$ cat config.mk
export PLATFORM = asap7
export DESIGN_NAME = seq_serializer
export DESIGN_NICKNAME = d
export VERILOG_FILES = /design/src/rtl/seq_pkg.sv /design/src/rtl/seq_serializer_bit_tick.sv /design/src/rtl/seq_serializer.sv
export SDC_FILE = /design/constraint.sdc
export NUM_CORES = 1
export LEC_CHECK = 0
export ABC_AREA = 1
export BUFFER_PORTS_ARGS = -buffer_cell BUFx3_ASAP7_75t_R
export CAP_MARGIN = 20
export CORE_MARGIN = 1
export CORE_UTILIZATION = 44
export CORNER = TC
export DETAILED_ROUTE_END_ITERATION = 6
export PLACE_DENSITY = 0.71
export RECOVER_POWER = 50
export SLEW_MARGIN = 5
export SYNTH_ARGS = -nofsm -noshare
export SYNTH_HDL_FRONTEND = slang
export SYNTH_SLANG_ARGS = --single-unit
$ cat constraint.sdc
# times in ps, capacitances in fF
create_clock -name clk -period 220 [get_ports clk]
set_input_delay 44 -clock clk [delete_from_list [all_inputs] [get_ports clk]]
set_output_delay 44 -clock clk [all_outputs]
set_load 5 [all_outputs]
$ cat src/rtl/seq_pkg.sv
// Shared definitions for the serializer / sequence-detector pair:
// state codes for both FSMs and a counter-width helper.
package seq_pkg;

    // Serializer state codes
    localparam logic [1:0] SER_IDLE  = 2'd0;
    localparam logic [1:0] SER_SHIFT = 2'd1;
    localparam logic [1:0] SER_DONE  = 2'd2;

    typedef enum logic [1:0] {
        ST_IDLE  = SER_IDLE,
        ST_SHIFT = SER_SHIFT,
        ST_DONE  = SER_DONE
    } ser_state_t;

    // Sequence detector state codes (detects 1101 on the serial stream)
    localparam logic [2:0] DET_S0   = 3'd0;
    localparam logic [2:0] DET_S1   = 3'd1;
    localparam logic [2:0] DET_S11  = 3'd2;
    localparam logic [2:0] DET_S110 = 3'd3;
    localparam logic [2:0] DET_HIT  = 3'd4;

    // Width of a counter that must hold 0..n-1; never less than one bit
    function automatic int cnt_width(input int n);
        return (n > 1) ? $clog2(n) : 1;
    endfunction

endpackage

$ cat src/rtl/seq_serializer_bit_tick.sv
// Bit-period prescaler: counts 0..DIV-1 and flags the last cycle of
// each bit period with tick. clear holds the count at zero.
module bit_tick
    import seq_pkg::*;
#(
    parameter int DIV = 4
) (
    input  logic clk,
    input  logic clr_n,
    input  logic clear,
    output logic tick
);

    localparam int CW = cnt_width(DIV);

    logic [CW-1:0] cnt_reg;

    // Free-running modulo-DIV count, restarted whenever clear is high
    always_ff @(posedge clk or negedge clr_n) begin
        if (!clr_n) begin
            cnt_reg <= '0;
        end else if (clear || tick) begin
            cnt_reg <= '0;
        end else begin
            cnt_reg <= cnt_reg + CW'(1);
        end
    end

    assign tick = (cnt_reg == CW'(DIV - 1));

endmodule

$ cat src/rtl/seq_serializer.sv
// Parallel-to-serial converter: accepts a WIDTH-bit word on a
// valid/ready handshake and shifts it out MSB first, each bit held
// for DIV clock cycles, followed by a one-cycle done pulse.
module seq_serializer
    import seq_pkg::*;
#(
    parameter int WIDTH = 8,
    parameter int DIV   = 4
) (
    input  logic             clk,
    input  logic             clr_n,
    input  logic [WIDTH-1:0] load_data,
    input  logic             load_valid,
    output logic             load_ready,
    output logic             dout,
    output logic             bit_strobe,
    output logic             busy,
    output logic             done
);

    generate
        if (WIDTH < 2 || DIV < 1) begin : g_bad_params
            $error("seq_serializer: WIDTH must be >= 2 and DIV >= 1");
        end
    endgenerate

    localparam int BW = cnt_width(WIDTH);

    ser_state_t       state_reg, state_next;
    logic [WIDTH-1:0] shift_reg, shift_next;
    logic [BW-1:0]    bit_cnt_reg, bit_cnt_next;
    logic             strobe_reg, strobe_next;
    logic             tick;
    logic             tick_clear;

    // Prescaler only runs while shifting, so every word starts at count 0
    assign tick_clear = (state_reg != ST_SHIFT);

    bit_tick #(
        .DIV (DIV)
    ) u_bit_tick (
        .clk   (clk),
        .clr_n (clr_n),
        .clear (tick_clear),
        .tick  (tick)
    );

    // State register; reset aborts any word in flight
    always_ff @(posedge clk or negedge clr_n) begin
        if (!clr_n) begin
            state_reg <= ST_IDLE;
        end else begin
            state_reg <= state_next;
        end
    end

    // Datapath registers: shift register, remaining-bit count, strobe
    always_ff @(posedge clk or negedge clr_n) begin
        if (!clr_n) begin
            shift_reg   <= '0;
            bit_cnt_reg <= '0;
            strobe_reg  <= 1'b0;
        end else begin
            shift_reg   <= shift_next;
            bit_cnt_reg <= bit_cnt_next;
            strobe_reg  <= strobe_next;
        end
    end

    // Next-state, datapath update and Moore outputs
    always_comb begin
        state_next   = state_reg;
        shift_next   = shift_reg;
        bit_cnt_next = bit_cnt_reg;
        strobe_next  = 1'b0;
        load_ready   = 1'b0;
        busy         = 1'b0;
        done         = 1'b0;
        dout         = 1'b0;
        case (state_reg)
            ST_IDLE: begin
                load_ready = 1'b1;
                if (load_valid) begin
                    shift_next   = load_data;
                    bit_cnt_next = BW'(WIDTH - 1);
                    strobe_next  = 1'b1;
                    state_next   = ST_SHIFT;
                end
            end
            ST_SHIFT: begin
                busy = 1'b1;
                dout = shift_reg[WIDTH-1];
                if (tick) begin
                    if (bit_cnt_reg == '0) begin
                        shift_next = '0;
                        state_next = ST_DONE;
                    end else begin
                        // Next bit begins next cycle: advance and strobe it
                        shift_next   = {shift_reg[WIDTH-2:0], 1'b0};
                        bit_cnt_next = bit_cnt_reg - BW'(1);
                        strobe_next  = 1'b1;
                    end
                end
            end
            ST_DONE: begin
                done       = 1'b1;
                state_next = ST_IDLE;
            end
            default: begin
                state_next = ST_IDLE;
            end
        endcase
    end

    assign bit_strobe = strobe_reg;

endmodule

==> metrics.csv, run 1 <==
stage;metric;value;unit
timing;final-report max-slew violation count;0;
cts;Max Root-Sink Buffers;2;
placed_design;I/O Buffers;15;
drt;DR WL/cell;1.35;µm
worst_hold_path;hold path startpoint;load_data[0];
synth;Yosys top cell area share;41.2;%
worst_hold_path;type of the tightest min-delay check;input pin to flip-flop;
cts;clock tree root buffer cell;BUFx2_ASAP7_75t_R;
timing;Worst-Margin Slew;73.7;ps
timing;Finish-stage setup viols;17;
synth;synthesized area per cell;0.143;µm²
timing;Clock Skews;3.84;ps
power_and_ir_drop;power density cells;40100;mW/mm²
drt;vias per cell;5.09;
drt;remaining routing DRC violations;0;
floorplan;overall die area;60.6;µm²
placed_design;HPWL after detailed placement;191;µm
cts;TritonCTS clock tree;built;
power_and_ir_drop;Power Internal;0.466;mW
finish;number of flip-flops in the largest register;8;
finish;post-layout net count;171;
cts;total CTS buffers;3;
synth;share of the yosys chip area belonging to registers;41.2;%
synth;Syn. warnings;1;
setup_path;Data required, critical path;176;ps
global_route;Overall Global Routing Usage;6.55;%
global_route;largest net degree at the start of global routing;17;
synth;top area cells in the synthesized netlist;DFFASRHQNx1_ASAP7_75t_R, NOR2x1_ASAP7_75t_R, NAND2x1_ASAP7_75t_R, AOI21x1_ASAP7_75t_R, NAND2x2_ASAP7_75t_R;
placed_design;Post-DP Area;19.0;µm²
drt;via total after detailed routing;1023;
power_and_ir_drop;net switching power;0.393;mW
setup_path;CP Max Fanout;3;
timing;final worst setup slack;-24.4;ps
setup_path;chain of cells forming the critical path;INVx3, NAND2x2, BUFx6f, NOR2x2, BUFx6f;
setup_path;endpoint type of the worst setup path;output pin;
timing;final hold slack;15.5;ps
timing;number of hold violations in the final report;0;
setup_path;timing startpoint of the critical path;state_reg[0];
floorplan;starting density of the core;45.3;%
timing;final worst path period need;244;ps
cts;deepest level of the CTS H-tree;1;
timing;Worst slew margin;77.0;%
drt;Post-DRT Antenna Nets;0;
synth;Syn Inst Count;103;
finish;commonest cells after routing, fill and taps aside;BUFx3_ASAP7_75t_R, DFFASRHQNx1_ASAP7_75t_R, TIEHIx1_ASAP7_75t_R;
placed_design;RD Place Congestion;0.458;
power_and_ir_drop;proportion of total power due to net switching;45.8;%
timing;final period utilization;111;%
setup_path;Critical Path Most Common Cell;BUFx6f_ASAP7_75t_R;
finish;Diodes inserted;0;
power_and_ir_drop;sequential fraction of design power;21.2;%
finish;# fillers;173;
outcome;outcome;finished, violations left;
setup_path;Critical Path AT;200;ps
finish;final std cell area, no fill;21.4;µm²
global_route;total congestion overflow;0;
setup_path;Slowest cell on crit path;DFFASRHQNx1_ASAP7_75t_R;
power_and_ir_drop;Static Leak;16.0;nW
synth;mapped cell area;14.7;µm²
floorplan;Core ar.;32.5;µm²
power_and_ir_drop;Gate power share;72.2;%
finish;most common cell after layout, fill and taps aside;BUFx3_ASAP7_75t_R;
floorplan;vertical extent of the die;7.78;µm
cts;Clock Pin Slew Worst Setup and Hold Paths;27;ps
floorplan;number of placement rows;21;
cts;clock sink count;16;
outcome;failing checks;setup timing;
finish;layout cell share with drive strength beyond 1;49.7;%
power_and_ir_drop;portion of total power attributed to the clock network;6.6;%
drt;wire length after detailed routing;272;µm
finish;Area growth syn-to-layout;45.5;%
setup_path;start of the worst register-to-register path;state_reg[0];
drt;number of search-and-repair iterations in the first detailed-routing pass;3;
timing;maximum clock rate;4090;MHz
power_and_ir_drop;overall power of the completed layout;0.859;mW
job;max-capacitance violation count;0;
cts;later-pin clock latency in the skew report;44;ps
synth;flip-flop and latch count after synthesis;16;
floorplan;I/O pin count;16;
placed_design;post-placement worst setup slack;-9.02;ps
global_route;via count of the first global-routing pass;1103;
synth;distinct cell type count after synthesis;21;
timing;unrepaired setup endpoints after global routing;yes;
setup_path;sort of element at the start of the critical path;flip-flop;
setup_path;kind of critical path;flip-flop to output pin;
setup_path;largest stage delay on the critical path;77;ps
power_and_ir_drop;maximum ir drop on the vdd rail;26100;µV
floorplan;Horiz. Die Dim;7.78;µm
drt;DR iter-0 viols;5;
global_route;first-pass GRT wire length;481;µm
synth;largest area contributor in the synthesized netlist;DFFASRHQNx1_ASAP7_75t_R;
metrics by stage:
stage               util (%)  cells  setup TNS (ps)
finish                  65.9    201            -228
CTS                     65.8    201            -157
detailed placement      58.6    187           -78.6
global placement        58.6    187           -30.4
global route            65.9    201            -360
floorplan                  -    118            -151
worst paths after layout:
kind | to | slack [ps] | cells past startpoint
worst max register to register | bit_cnt_reg[2] | -16 | 7
max in group asynchronous | bit_cnt_reg[2] | 180 | 2
worst min register to register | shift_reg[0] | 58 | 1
worst max-delay path | dout | -24 | 5
min in group asynchronous | shift_reg[0] | 18 | 2
worst min-delay path | shift_reg[0] | 15 | 3
logic make-up after synthesis:
kind of cell / count (synthesis) / share of synthesized area [%]
and+or+nand+nor: 45 / 34.6
buffers and inverters: 22 / 9.51
AOI/OAI and AO/OA: 19 / 14.4
DFF: 16 / 41.2
other: 1 / 0.297
area by class of cell:
class / instances / area, µm² / area share [%]
Tie cell: 16 / 0.700 / 3.27
Multi-Input combinational cell: 64 / 7.92 / 37.0
Clock buffer: 4 / 0.394 / 1.84
Inverter: 19 / 0.933 / 4.36
Tap cell: 42 / 1.22 / 5.72
Timing Repair Buffer: 40 / 4.17 / 19.5
Sequential cell: 16 / 6.07 / 28.3
cell usage after synthesis (all sizes together):
master and number:
AND3 1, BUF 3, OAI21 4, TIEHI 1, NOR3 1, AND2 1, NAND3 3, INV 19
DFFASRHQN 16, NOR2 19, NAND2 19, AOI21 8, OR3 1, OA21 7
routing by layer:
metal  track usage, %  routed length [µm]
M4               1.89                  18
M6                  0                   0
M7                  0                   0
M3               14.2                 147
M2               12.5                  90
M5               3.49                  16
timing repair:
| action | in CTS | in global routing |
|---|---|---|
| hold endpoints to repair | 16 | 0 |
| hold buffers | 1 | 0 |
| setup buffers | 8 | 0 |
| cloned | 1 | 0 |
| endpoints found under the setup margin | 16 | 17 |
| pin swaps | 6 | 1 |
| gates resized for setup | 23 | 3 |
power by group through the flow:
stage / Clock (mW) / Combinational, mW / Sequential, mW
after floorplan: 0 / 0.396 / 0.188
after CTS: 0.0579 / 0.618 / 0.182
after detailed placement: 0 / 0.503 / 0.186
final: 0.0564 / 0.620 / 0.182
after global routing: 0.0604 / 0.648 / 0.185
after global placement: 0 / 0.496 / 0.185
worst max-delay path: cells and delay by family (launching register included):
family	cells	cell delay, ps
DFF	1	77
and+or+nand+nor	2	21
buffers and inverters	3	57
No activity file was read; power rests on OpenSTA's default activity.
==> run 2, diff against run 1 <==
Settings changed: PLACE_DENSITY 0.71 to 0.68.
Clock period 220 ps to 260 ps, I/O delays scaled along.
==> metrics.csv, run 2 (synthesized netlist as in run 1, its figures left out) <==
stage;metric;value;unit
global_route;via count of the first global-routing pass;944;
setup_path;Data required, critical path;208;ps
setup_path;endpoint type of the worst setup path;output pin;
timing;maximum clock rate;3960;MHz
finish;most common cell after layout, fill and taps aside;BUFx3_ASAP7_75t_R;
outcome;outcome;finished, final reports clean;
cts;deepest level of the CTS H-tree;1;
timing;final period utilization;97.2;%
setup_path;Critical Path AT;201;ps
finish;Diodes inserted;0;
finish;# fillers;176;
timing;Worst-Margin Slew;70.0;ps
timing;number of hold violations in the final report;0;
floorplan;number of placement rows;21;
cts;clock tree root buffer cell;BUFx2_ASAP7_75t_R;
setup_path;CP Max Fanout;3;
setup_path;sort of element at the start of the critical path;flip-flop;
setup_path;chain of cells forming the critical path;BUFx3, NAND2x2, INVx1, BUFx3;
finish;commonest cells after routing, fill and taps aside;BUFx3_ASAP7_75t_R, INVx1_ASAP7_75t_R, NOR2x1_ASAP7_75t_R, DFFASRHQNx1_ASAP7_75t_R, TIEHIx1_ASAP7_75t_R;
setup_path;Worst Reg-to-Reg Cells;8;
placed_design;Post-DP Area;17.9;µm²
placed_design;dpl cells;177;
drt;vias per cell;5.01;
timing;final worst setup slack;7.37;ps
finish;register area;6.07;µm²
timing;Clock Skews;3.87;ps
finish;number of flip-flops in the largest register;8;
placed_design;I/O Buffers;15;
floorplan;Horiz. Die Dim;7.78;µm
floorplan;overall die area;60.6;µm²
global_route;largest net degree at the start of global routing;17;
cts;TritonCTS clock tree;built;
power_and_ir_drop;maximum ir drop on the vdd rail;17400;µV
setup_path;Buffers & Inverters on Critical Path;3;
timing;Worst slew margin;78.1;%
floorplan;Core ar.;32.5;µm²
drt;wire length after detailed routing;241;µm
drt;via total after detailed routing;937;
drt;wire length the detailed router placed on M2;90;µm
power_and_ir_drop;power density cells;31600;mW/mm²
drt;wire length on M3;126;µm
finish;Multi-input gate area;7.20;µm²
global_route;Overall Global Routing Usage;5.20;%
placed_design;RD Place Congestion;0.471;
drt;remaining routing DRC violations;0;
floorplan;vertical extent of the die;7.78;µm
timing;Finish-stage setup viols;0;
finish;layout cell share with drive strength beyond 1;35.9;%
placed_design;HPWL after detailed placement;190;µm
finish;final std cell area, no fill;18.8;µm²
setup_path;Critical Path Most Common Cell;BUFx3_ASAP7_75t_R;
floorplan;I/O pin count;16;
drt;Post-DRT Antenna Nets;0;
finish;Post-Layout Cell Count;187;
cts;total CTS buffers;3;
drt;routed length on M4;15;µm
timing;final-report max-slew violation count;0;
finish;Area growth syn-to-layout;28.0;%
timing;final worst path period need;253;ps
placed_design;post-placement worst setup slack;0.396;ps
cts;later-pin clock latency in the skew report;43;ps
floorplan;starting density of the core;45.3;%
setup_path;number of stages on the worst setup path;4;
power_and_ir_drop;Static Leak;12.3;nW
cts;Clock Pin Slew Worst Setup and Hold Paths;28;ps
global_route;total congestion overflow;0;
worst_hold_path;number of instances on the worst hold path;3;
drt;DR iter-0 viols;23;
global_route;first-pass GRT wire length;399;µm
drt;number of search-and-repair iterations in the first detailed-routing pass;2;
cts;Max Root-Sink Buffers;2;
finish;post-layout net count;158;
job;max-capacitance violation count;0;
setup_path;kind of critical path;flip-flop to output pin;
drt;DR WL/cell;1.29;µm
worst_hold_path;type of the tightest min-delay check;input pin to flip-flop;
setup_path;largest stage delay on the critical path;78;ps
cts;clock sink count;16;
timing;unrepaired setup endpoints after global routing;no;
timing;Setup TNS Final;0;ps
setup_path;top cell family by delay on the critical path;flip-flops;
setup_path;Slowest cell on crit path;DFFASRHQNx1_ASAP7_75t_R;
-- run 2: repair_timing --
| item | 4_1_cts | 5_1_grt |
|---|---|---|
| hold endpoints to repair | 0 | 1 |
| endpoints found under the setup margin | 5 | 1 |
| pin swaps | 0 | 1 |
| gates resized for setup | 0 | 0 |
| hold buffers | 0 | 1 |
| setup buffers | 2 | 4 |
-- run 2: path summary, 6_finish.rpt --
kind / from / endpoint / slack (ps)
min reg2reg: shift_reg[0] / shift_reg[0] / 57
min in group asynchronous: clr_n / shift_reg[1] / 25
max reg2reg: state_reg[1] / bit_cnt_reg[2] / 15
min: load_data[0] / shift_reg[0] / 24
max: state_reg[0] / load_ready / 7
max in group asynchronous: clr_n / bit_cnt_reg[0] / 212
-- run 2: final cells by class --
type / count / area share, %
Tap cell: 42 / 6.51
Inverter: 19 / 4.80
Sequential cell: 16 / 32.2
Multi-Input combinational cell: 64 / 38.3
Clock buffer: 3 / 1.16
Tie cell: 16 / 3.72
Timing Repair Buffer: 27 / 13.3
-- run 2: tightest hold or removal path, delay by kind of cell --
kind / cells / cell delay [ps]
buf+inv: 1 / 14
simple gates: 1 / 12
compound gates: 1 / 8
-- run 2: stage by stage --
step,hold WS (ps),power (mW),utilization (%)
2_1_floorplan,30.8,0.491,-
3_3_place_gp,55.2,0.534,55.2
3_5_place_dp,55.5,0.540,55.2
4_1_cts,3.26,0.579,56.6
5_1_grt,22.9,0.618,58.0
6_report,24.4,0.595,58.0
-- run 2: metal layers --
metal,vias to the layer above,GRT usage (%),share of wire [%]
M1,376,-,-
M2,514,10.7,37
M3,33,11.3,52
M4,14,1.75,6.2
M5,0,1.67,3.3
M6,0,0,0
M7,-,0,0
-- run 2: where the power goes --
part / switching (mW) / internal (mW) / leakage (nW)
logic: 0.238 / 0.166 / 9.28
clock network: 0.0219 / 0.0120 / 0.205
registers: 0.0278 / 0.129 / 2.82
total: 0.288 / 0.307 / 12.3
